$ cat config.mk
export PLATFORM = asap7
export DESIGN_NAME = debug_seq
export DESIGN_NICKNAME = d
export VERILOG_FILES = /design/src/rtl/debug_seq.sv
export SDC_FILE = /design/constraint.sdc
export NUM_CORES = 1
export LEC_CHECK = 0
export ABC_AREA = 0
export BUFFER_PORTS_ARGS = -buffer_cell BUFx3_ASAP7_75t_R
export CAP_MARGIN = 20
export CORE_MARGIN = 1
export CORE_UTILIZATION = 51
export CORNER = TC
export DETAILED_ROUTE_END_ITERATION = 12
export GPL_ROUTABILITY_DRIVEN = 0
export GPL_TIMING_DRIVEN = 0
export PLACE_DENSITY = 0.76
export REMOVE_ABC_BUFFERS = 1
export SLEW_MARGIN = 15
export SYNTH_ARGS = -nofsm -noshare
export SYNTH_HDL_FRONTEND = slang
export SYNTH_SLANG_ARGS = --single-unit
$ cat constraint.sdc
# times in ps, capacitances in fF
create_clock -name clk -period 308 [get_ports clk]
set_clock_uncertainty 15 [all_clocks]
set_input_delay 0 -clock clk [delete_from_list [all_inputs] [get_ports clk]]
set_output_delay 0 -clock clk [all_outputs]
set_load 5 [all_outputs]
$ cat src/rtl/debug_seq.sv
// debug_seq: front-panel run/halt/step sequencer for the SC/MP LCDS debug logic.
// Debounces the INIT and HALT push switches, watches the CPU status byte at each
// address strobe for the halt flag, and decides when to request the debug
// monitor (DEBUG_n), hold the CPU (CONT) and pulse CPU reset (CPU_RST_n).
//
// Optional feature macro: DEBUG_SEQ_DEBOUNCE_EN
//   defined   : counter debouncer per switch (DB_CYCLES stable cycles).
//   undefined : synchronised switch level used directly, DB_CYCLES ignored.
//
// Ports:
//   clk              system clock
//   RST              synchronous active-high reset
//   init_sw          raw INIT push switch, 1 = pressed
//   halt_sw          raw HALT/STEP push switch, 1 = pressed
//   run_mode_toggle  1 = run, 0 = single-step
//   halt_inst_toggle 1 = stop when CPU status shows H
//   ADS_n            CPU address strobe (synchronous to clk)
//   data             CPU data bus; status byte while ADS_n low (bit7 H, bit4 I)
//   INDBG_n          low while the debug routine executes
//   CONT             CPU continue; 0 holds the CPU
//   DEBUG_n          debug-entry request, active low
//   CPU_RST_n        CPU reset, active low
//   state            current state, for LEDs
//   stop_err         sticky: a STOP_REQ timed out
module debug_seq #(
   parameter logic [15:0] DB_CYCLES    = 16'd50000,
   parameter logic [7:0]  RESET_CYCLES = 8'd64,
   parameter logic [11:0] STOP_TIMEOUT = 12'd1024
) (
   input  logic       clk,
   input  logic       RST,
   input  logic       init_sw,
   input  logic       halt_sw,
   input  logic       run_mode_toggle,
   input  logic       halt_inst_toggle,
   input  logic       ADS_n,
   input  logic [7:0] data,
   input  logic       INDBG_n,
   output logic       CONT,
   output logic       DEBUG_n,
   output logic       CPU_RST_n,
   output logic [2:0] state,
   output logic       stop_err
);

   localparam int unsigned TMR_W = 12;
   localparam int unsigned DB_W  = 16;

   typedef enum logic [2:0] {
      S_INIT     = 3'd0,
      S_RUN      = 3'd1,
      S_STOP_REQ = 3'd2,
      S_IN_DEBUG = 3'd3,
      S_HALTED   = 3'd4,
      S_STEP     = 3'd5
   } state_t;

   // Switch front end: bit 0 = init, bit 1 = halt
   logic [1:0] sw_raw;
   logic [1:0] sync1;
   logic [1:0] sync2;
   logic [1:0] db_lvl;
   logic [1:0] db_prev;
   logic [1:0] press;
   logic       unused_bits;

   assign sw_raw = {halt_sw, init_sw};

   // Two-flop synchroniser and rising-edge press detector
   always_ff @(posedge clk) begin
      if (RST) begin
         sync1   <= '0;
         sync2   <= '0;
         db_prev <= '0;
         press   <= '0;
      end else begin
         sync1   <= sw_raw;
         sync2   <= sync1;
         db_prev <= db_lvl;
         press   <= db_lvl & ~db_prev;
      end
   end

`ifdef DEBUG_SEQ_DEBOUNCE_EN
   logic [DB_W-1:0] db_cnt [2];

   // Counter debouncer: any return to the accepted level restarts the count
   always_ff @(posedge clk) begin
      if (RST) begin
         db_lvl <= '0;
         for (int k = 0; k < 2; k++) db_cnt[k] <= '0;
      end else begin
         for (int k = 0; k < 2; k++) begin
            if (sync2[k] == db_lvl[k]) begin
               db_cnt[k] <= '0;
            end else if (db_cnt[k] == DB_CYCLES - DB_W'(1)) begin
               db_lvl[k] <= sync2[k];
               db_cnt[k] <= '0;
            end else begin
               db_cnt[k] <= db_cnt[k] + DB_W'(1);
            end
         end
      end
   end

   assign unused_bits = ^{data[6:5], data[3:0]};
`else
   assign db_lvl      = sync2;
   assign unused_bits = ^{data[6:5], data[3:0], DB_CYCLES};
`endif

   logic init_press;
   logic halt_press;
   assign init_press = press[0];
   assign halt_press = press[1];

   // Address-strobe falling edge; status bits captured on the same edge
   logic ads_d;
   logic ads_ev;
   logic h_q;
   logic i_q;

   always_ff @(posedge clk) begin
      if (RST) begin
         ads_d  <= 1'b1;
         ads_ev <= 1'b0;
         h_q    <= 1'b0;
         i_q    <= 1'b0;
      end else begin
         ads_d  <= ADS_n;
         ads_ev <= ads_d & ~ADS_n;
         if (ads_d & ~ADS_n) begin
            h_q <= data[7];
            i_q <= data[4];
         end
      end
   end

   state_t           st;
   state_t           nxt;
   logic             timeout;
   logic [TMR_W-1:0] tmr;
   logic [1:0]       fetch_cnt;

   // Next-state decision; init press overrides every other transition
   always_comb begin
      nxt     = st;
      timeout = 1'b0;
      case (st)
         S_INIT: begin
            if (tmr == TMR_W'(RESET_CYCLES) - TMR_W'(1))
               nxt = run_mode_toggle ? S_RUN : S_HALTED;
         end
         S_RUN: begin
            if (halt_press || !run_mode_toggle || (ads_ev && h_q && halt_inst_toggle))
               nxt = S_STOP_REQ;
         end
         S_STOP_REQ: begin
            if (!INDBG_n) begin
               nxt = S_IN_DEBUG;
            end else if (tmr == STOP_TIMEOUT - TMR_W'(1)) begin
               nxt     = S_HALTED;
               timeout = 1'b1;
            end
         end
         S_IN_DEBUG: begin
            if (INDBG_n) nxt = S_HALTED;
         end
         S_HALTED: begin
            if (halt_press) nxt = run_mode_toggle ? S_RUN : S_STEP;
         end
         S_STEP: begin
            // Second fetch strobe means one full instruction has executed
            if (ads_ev && i_q && fetch_cnt == 2'd1) nxt = S_STOP_REQ;
         end
         default: nxt = S_INIT;
      endcase
      if (init_press) begin
         nxt     = S_INIT;
         timeout = 1'b0;
      end
   end

   // State, counters and outputs; outputs decoded from the next state
   always_ff @(posedge clk) begin
      if (RST) begin
         st        <= S_INIT;
         tmr       <= '0;
         fetch_cnt <= '0;
         CONT      <= 1'b0;
         DEBUG_n   <= 1'b1;
         CPU_RST_n <= 1'b0;
         stop_err  <= 1'b0;
      end else begin
         st <= nxt;

         if (nxt != st || init_press)
            tmr <= '0;
         else if (st == S_INIT || st == S_STOP_REQ)
            tmr <= tmr + TMR_W'(1);

         if (nxt != st || init_press)
            fetch_cnt <= '0;
         else if (st == S_STEP && ads_ev && i_q)
            fetch_cnt <= fetch_cnt + 2'd1;

         if (init_press)
            stop_err <= 1'b0;
         else if (timeout)
            stop_err <= 1'b1;

         CONT      <= (nxt != S_INIT) && (nxt != S_HALTED);
         DEBUG_n   <= (nxt != S_STOP_REQ);
         CPU_RST_n <= (nxt != S_INIT);
      end
   end

   assign state = st;

endmodule

==> run_results.csv, run 1 <==
group,metric,value,unit
placed_design,place_ws,-46.53,ps
route,avgViaCountPerCell,5.891,
clocking,cts_root_buf,"BUFx2",
clocking,clock-sinks,33,
sta,relSlewSlack,85.20,%
setup_path,path_max_fanout,5,
logic_synthesis,syn_inst,162,
logic_synthesis,synthSimpleGateAreaFrac,35.51,%
sta,finalHoldViolCount,0,
global_route,grt_max_degree,11,
route,drt_iter0_drc,47,
setup_path,max_stage_delay,63,ps
logic_synthesis,yosysWarnings,1,
logic_synthesis,yosysSeqAreaShare,43.97,%
setup_path,cp.required,331,ps
setup_path,path_cells,"OR4x1, OR3x2, OR5x1, NAND2x1, OA22x2, AND4x2",
setup_path,critPathSlowestCell,"DFFHQNx1",
sta,layout_setup_ws,0.3791,ps
finish,diodes,0,
run,max_cap_violations,0,
route,drc,0,
finish,final_cell_area,28.07,sq um
floorplanning,die_area,73.10,sq um
logic_synthesis,synthXorXnorAreaFrac,3.664,%
pwr,p_leak,28.06,nW
route,ant_nets,0,
sta,slew_violations,0,
global_route,grt_pass1_vias,1533,
run_status,status,"complete, no violations",
finish,syn_to_final_growth,28.25,%
sta,setup_violations,0,
pwr,irDropWorstVdd,3.014,mV
route,wire_per_inst,1.380,microns
global_route,globalRouteTotalUtil,6.548,%
clocking,cts_tree,"built",
sta,max_slew.worst_pin.slew,47.37,ps
floorplanning,die_x,8.550,microns
sta,fin_setup_tns,0,ps
placed_design,io_buffers,16,
setup_path,arrival,331,ps
clocking,cts_buffer_depth,2,
floorplanning,coreArea,40.24,sq um
logic_synthesis,ys_ff_latch,33,
route,totalWireLength,367,microns
pwr,power_density,8563,nW/um^2
global_route,grt_pass1_wl,634,microns
setup_path,crit_buf_inv,0,
floorplanning,placementRows,23,
setup_path,critical_path_class,"reg2reg",
logic_synthesis,synth_fa_ha_area_share,0,%
hold_path,min_path_type,"in2reg",
global_route,grt-ovfl-total,0,
finish,drive_gt1_share,48.18,%
route,firstDrtPassIters,3,
floorplanning,initial_core_util,54.38,%
sta,min_period,307.6,ps
sta,finalCritPeriodShare,99.88,%
logic_synthesis,synth_comb_area_leader,"simple AND/OR/NAND/NOR gates",
placed_design,place_area,24.13,sq um
setup_path,crit_path_end_kind,"flop",
logic_synthesis,synth_compound_area_share,11.53,%
sta,fmax,3.251,GHz
clocking,cts.clk_slew.worst_paths,31,ps
logic_synthesis,avgSynthCellArea,0.1351,sq um
floorplanning,io_pins,23,
placed_design,hpwlAfterDp,257,microns
floorplanning,die_h,8.550,microns
logic_synthesis,synth_area,21.89,sq um
clocking,cts_buffers,5,
logic_synthesis,synth_cell_types,33,
setup_path,crit_family,"simple AND/OR/NAND/NOR gates",
sta,holdWs,5.606,ps
clocking,clk_latency,51,ps
sta,rsz0062_at_grt,"true",
route,vias,1567,
finish,nNetsFinal,235,
setup_path,setup.worst_path.start_class,"flop",
clocking,htree_levels,2,
## per-stage QoR
stage,utilization (%),std cells,total power [mW]
after floorplan,-,157,0.1462
after global placement,59.96,219,0.1503
after detailed placement,59.96,219,0.1506
after CTS,69.49,265,0.2408
after global routing,69.75,266,0.2458
final,69.75,266,0.2403
## state kept, by name, summed over array words and instances (netlist names), 2 cells and up
signal     cells
db_prev        2
press          2
sync1          2
tmr           12
state          3
db_lvl         2
fetch_cnt      2
## cell usage in the layout, fill, tap and decap left out, drive strengths merged, types with 6 or more instances in the layout
cell / instances
INV: 15
BUF: 63
OR2: 9
AND3: 15
NAND2: 16
OAI21: 6
DFFHQN: 33
OR3: 12
NOR2: 7
AND2: 9
## synth_stat cells, drive strengths merged
cell type / count / area share (%)
OAI21: 6 / 3.2
INV: 15 / 3.1
OA21: 2 / 0.93
OR2: 9 / 3.6
AO21: 4 / 1.7
AND4: 4 / 2.1
XNOR2: 1 / 0.73
OR5: 1 / 0.53
AOI21: 2 / 1.1
AO221: 2 / 1.3
OR4: 5 / 2.4
BUF: 5 / 2.3
NAND3: 3 / 2.2
XOR2: 4 / 2.9
DFFHQN: 33 / 44
OA22: 1 / 0.67
AND3: 15 / 6.1
NOR2: 7 / 2.8
AND5: 1 / 0.53
OR3: 12 / 4.8
AND2: 9 / 3.9
OA211: 5 / 2.7
NAND2: 16 / 6.7
## final timing paths
| check | startpoint | endpoint | slack (ps) | cells after the start |
|---|---|---|---|---|
| worst max-delay path | tmr[2] | fetch_cnt[0] | 0.4 | 6 |
| worst min-delay path | ADS_n | ads_d | 6 | 5 |
| worst max register to register | tmr[2] | fetch_cnt[0] | 0.4 | 6 |
| worst min register to register | db_prev[0] | press[0] | 34 | 1 |
## routing by layer
metal / wire, microns / global-route usage [%] / up-vias / part of all wire [%]
M1: - / - / 665 / -
M2: 137 / 12.88 / 823 / 37
M3: 195 / 14.14 / 63 / 53
M4: 26 / 2.356 / 16 / 7.1
M5: 8 / 2.291 / 0 / 2.2
M6: 0 / 0 / 0 / 0
M7: 0 / 0 / - / 0
## tightest hold or removal path: stages
cell   delay (ps)
BUFx2          15
BUFx2          17
BUFx3          16
BUFx2          18
OR2x2          22
## kinds of logic (layout without fill, tap and decap cells)
family          after synthesis  after routing
xor+xnor                      5              5
flops                        33             33
simple gates                 82             82
compound gates               22             22
buf+inv                      20             78
## what timing repair did
| item | CTS | global route |
|---|---|---|
| pin swaps | 4 | 0 |
| setup buffers | 12 | 1 |
| endpoints found under the setup margin | 14 | 4 |
| gates resized for setup | 3 | 1 |
| hold buffers | 26 | 0 |
| hold endpoints to repair | 17 | 0 |
## power breakdown
part | internal [mW] | total, mW | switching [mW]
Clock | 0.0467 | 0.0881 | 0.0413
Combinational | 0.0129 | 0.0212 | 0.00825
Sequential | 0.129 | 0.131 | 0.00218
Total | 0.189 | 0.240 | 0.0518
## layout make-up
class | count | area, sq um
multi-input cells | 109 | 11.11
clock buffers | 8 | 0.8456
flip-flops and latches | 33 | 9.667
fillers | 209 | 12.17
inverters | 15 | 0.6707
well taps | 46 | 1.341
repair buffers | 55 | 4.432
No activity file was read; power rests on OpenSTA's default activity.
==> run 2: changes to the inputs <==
Settings changed: CORE_UTILIZATION 51 to 61, PLACE_DENSITY 0.76 to 0.85.
Clock period 308 ps to 385 ps, I/O delays scaled along.
==> run 2 against run 1 <==
Compared with the run above: non-clock buffer count down 12; fmax is 15% lower; register-to-register slack improved by 25 ps; critical path type unchanged; largest power group unchanged; highest routed layer unchanged.
==> run_results.csv, run 2 (synthesis gave the netlist of run 1 again) <==
group,metric,value,unit
sta,rsz0062_at_grt,"false",
clocking,cts_buffer_depth,2,
route,avgViaCountPerCell,6.364,
global_route,grt_max_degree,11,
finish,largest_register_ffs,12,
hold_path,min_path_type,"in2reg",
route,vias,1591,
sta,finalCritPeriodShare,93.47,%
clocking,cts_tree,"built",
route,drt_iter0_drc,25,
global_route,globalRouteTotalUtil,8.569,%
setup_path,cp-startpoint,"state[2]",
sta,min_period,359.9,ps
hold_path,min_from,"ADS_n",
floorplanning,initial_core_util,64.98,%
finish,nNetsFinal,223,
floorplanning,die_area,63.82,sq um
pwr,p_leak,25.37,nW
finish,diodes,0,
route,ant_nets,0,
setup_path,cp.required,409,ps
clocking,cts_buffers,5,
finish,syn_to_final_growth,22.58,%
sta,fmax,2.779,GHz
run,max_cap_violations,0,
finish,finish.utilization,79.65,%
setup_path,critical_path_class,"reg2reg",
sta,max_slew.worst_pin.slew,98.41,ps
setup_path,r2r-start,"state[2]",
route,drc,0,
finish,fill_cells,144,
floorplanning,coreArea,33.68,sq um
route,wire_per_inst,1.692,microns
finish,final_cell_mix,"DFFHQNx1 (33), BUFx2 (33), BUFx3 (16), NAND2x1 (15)",
clocking,clock-sinks,33,
setup_path,path_max_fanout,10,
finish,drive_gt1_share,43.27,%
setup_path,crit_path_end_kind,"flop",
run_status,status,"complete, no violations",
floorplanning,die_x,7.989,microns
sta,fin_setup_tns,0,ps
finish,regMostFlops,"tmr",
floorplanning,die_h,7.989,microns
clocking,clk_latency,53,ps
route,totalWireLength,423,microns
clocking,cts_root_buf,"BUFx2",
setup_path,arrival,384,ps
global_route,grt_pass1_wl,698,microns
pwr,irDropWorstVdd,2.275,mV
global_route,grt_pass1_vias,1581,
route,firstDrtPassIters,4,
clocking,htree_levels,2,
floorplanning,io_pins,23,
placed_design,io_buffers,16,
sta,relSlewSlack,69.25,%
sta,setup_violations,0,
pwr,power_density,7199,nW/um^2
sta,finalHoldViolCount,0,
global_route,grt-ovfl-total,0,
placed_design,hpwlAfterDp,267.5,microns
setup_path,setup.worst_path.start_class,"flop",
clocking,cts.clk_slew.worst_paths,33,ps
sta,slew_violations,0,
floorplanning,placementRows,21,
run 2: through the flow:
step	power (mW)	cell area, sq um	hold slack [ps]	worst slack (ps)	std cells
6_report	0.1931	26.83	3.652	25.14	250
5_1_grt	0.1962	26.83	2.396	14.24	250
4_1_cts	0.1918	26.83	3.033	28.73	250
3_5_place_dp	0.1206	24.01	4.755	31.22	215
3_3_place_gp	0.1203	24.01	3.820	34.65	215
2_1_floorplan	0.1169	21.39	-19.50	59.40	157
run 2: path summary, 6_finish.rpt:
path	to	slack (ps)	cells after the start
hold reg to reg	db_prev[0]	34	1
setup reg to reg	tmr[6]	25	6
setup / recovery	tmr[6]	25	6
hold / removal	ads_d	4	5
run 2: what timing repair did:
item / in CTS / in global routing
endpoints found under the hold margin: 17 / 0
resized for setup: 0 / 0
setup buffers: 0 / 0
hold buffers: 27 / 0
run 2: layout make-up:
cell class | instances | area, sq um | area share [%]
multi-input combinational | 109 | 11.10 | 41.36
sequential | 33 | 9.623 | 35.87
timing repair buffer | 43 | 3.368 | 12.55
tap | 42 | 1.225 | 4.565
clock buffer | 8 | 0.8456 | 3.152
inverter | 15 | 0.6707 | 2.500
run 2: metal layers:
| layer | track usage, % | up-vias | wire length [microns] |
|---|---|---|---|
| M1 | - | 641 | - |
| M2 | 16.77 | 846 | 153 |
| M3 | 18.37 | 88 | 219 |
| M4 | 3.042 | 16 | 33 |
| M5 | 3.519 | 0 | 17 |
| M6 | 0 | 0 | 0 |
| M7 | 0 | - | 0 |
run 2: where the power goes:
group / leakage, nW / switching (mW) / internal (mW)
Combinational: 17.1 / 0.00664 / 0.00965
Sequential: 7.30 / 0.00220 / 0.103
Clock: 1.02 / 0.0342 / 0.0373
Total: 25.4 / 0.0430 / 0.150
run 2: worst max-delay path: stages (launching register included):
cell and delay [ps]:
DFFHQNx1 93, NAND2x2 34, OR3x1 43, OR5x1 46
AND4x2 46, OA22x2 32, AND4x2 36
==> run 3: changes to the inputs <==
Settings changed: CTS_CLUSTER_SIZE set to 10, PLACE_DENSITY 0.85 to 0.83.
==> run 3 against run 2 <==
Compared with the run above: clock-buffer cell count did not move; design area is the same; utilization stayed put.
==> run_results.csv, run 3 (synthesis gave the netlist of run 1 again) <==
group,metric,value,unit
sta,relSlewSlack,69.71,%
setup_path,reg2regPathDepth,6,
setup_path,crit_path_end_kind,"flop",
run_status,status,"complete, no violations",
sta,fmax,2.830,GHz
sta,finalHoldViolCount,0,
finish,syn_to_final_growth,22.58,%
finish,final_cell_mix,"DFFHQNx1 (33), BUFx2 (33), BUFx3 (16), NAND2x1 (15)",
sta,min_period,353.3,ps
sta,max_slew.worst_pin.slew,96.92,ps
floorplanning,placementRows,21,
route,totalWireLength,383,microns
route,m4_length,35,microns
setup_path,path_max_fanout,9,
global_route,globalRouteTotalUtil,7.803,%
hold_path,min_path_type,"in2reg",
setup_path,critical_path_class,"reg2reg",
sta,finalCritPeriodShare,91.78,%
sta,setup_violations,0,
clocking,clock-sinks,33,
pwr,irDropWorstVdd,2.188,mV
sta,slew_violations,0,
finish,final_cells,250,
finish,regMostFlops,"tmr",
pwr,p_leak,25.37,nW
floorplanning,die_x,7.989,microns
placed_design,dp.cells,215,
clocking,clk_latency,52,ps
floorplanning,initial_core_util,64.98,%
placed_design,io_buffers,16,
placed_design,hpwlAfterDp,261.9,microns
setup_path,setup.worst_path.start_class,"flop",
global_route,grt_pass1_wl,643,microns
run,max_cap_violations,0,
finish,nNetsFinal,223,
floorplanning,io_pins,23,
route,wl_m2,144,microns
finish,fill_cells,162,
finish,diodes,0,
route,drt_iter0_drc,17,
clocking,htree_levels,2,
clocking,cts_root_buf,"BUFx2",
clocking,cts.clk_slew.worst_paths,32,ps
route,avgViaCountPerCell,6.172,
finish,drive_gt1_share,43.27,%
floorplanning,die_area,63.82,sq um
global_route,grt_pass1_vias,1506,
sta,fin_setup_tns,0,ps
pwr,power_density,7171,nW/um^2
sta,rsz0062_at_grt,"false",
clocking,cts_buffer_depth,2,
floorplanning,coreArea,33.68,sq um
route,drc,0,
global_route,grt_max_degree,11,
setup_path,arrival,378,ps
finish,largest_register_ffs,12,
route,wire_per_inst,1.532,microns
setup_path,cp.required,410,ps
global_route,grt-ovfl-total,0,
route,ant_nets,0,
clocking,cts_tree,"built",
clocking,cts_buffers,5,
route,vias,1543,
hold_path,holdPathStages,5,
route,dr_wl_m3,193,microns
floorplanning,die_h,7.989,microns
route,firstDrtPassIters,4,
-- run 3: cell type report --
| class | instances | area (sq um) | area share (%) |
|---|---|---|---|
| multi-input cells | 109 | 11.10 | 41.36 |
| clock buffers | 8 | 0.8456 | 3.152 |
| inverters | 15 | 0.6707 | 2.500 |
| well taps | 42 | 1.225 | 4.565 |
| flip-flops and latches | 33 | 9.623 | 35.87 |
| repair buffers | 43 | 3.368 | 12.55 |
-- run 3: power by group --
part | switching, mW | internal, mW | total [mW]
logic | 0.00624 | 0.00964 | 0.0159
registers | 0.00221 | 0.103 | 0.105
clock network | 0.0338 | 0.0374 | 0.0711
total | 0.0422 | 0.150 | 0.192
-- run 3: per-layer routing --
metal | global-route usage, % | vias up | part of all wire [%]
M1 | - | 641 | -
M7 | 0 | - | 0
M4 | 3.485 | 10 | 9.1
M3 | 16.42 | 77 | 50
M5 | 2.390 | 0 | 2.3
M6 | 0 | 0 | 0
M2 | 15.70 | 815 | 38
-- run 3: worst max-delay path: stages, from the launching register on --
cell and delay (ps):
DFFHQNx1 89, NAND2x2 35, OR3x1 43, OR5x1 46
AND4x2 45, OA22x2 30, AND4x2 34
-- run 3: through the flow --
| step | setup WS [ps] | instance area, sq um | power, mW | hold WS (ps) | utilization, % |
|---|---|---|---|---|---|
| 2_1_floorplan | 59.40 | 21.39 | 0.1169 | -19.50 | - |
| 3_3_place_gp | 36.41 | 24.01 | 0.1202 | 3.815 | 71.30 |
| 3_5_place_dp | 34.26 | 24.01 | 0.1206 | 4.305 | 71.30 |
| 4_1_cts | 32.42 | 26.83 | 0.1922 | 2.392 | 79.65 |
| 5_1_grt | 19.86 | 26.83 | 0.1958 | 2.129 | 79.65 |
| 6_report | 31.66 | 26.83 | 0.1924 | 4.953 | 79.65 |
-- run 3: worst paths after layout --
check           start   endpoint  slack [ps]
min reg2reg  sync1[0]  db_lvl[0]          34
max reg2reg  state[0]     tmr[6]          32
max          state[0]     tmr[6]          32
min             ADS_n      ads_d           5
-- run 3: what timing repair did --
item                                   CTS  global route
setup buffers                            0             0
endpoints found under the hold margin   17             0
hold buffers                            27             0
resized for setup                        0             0
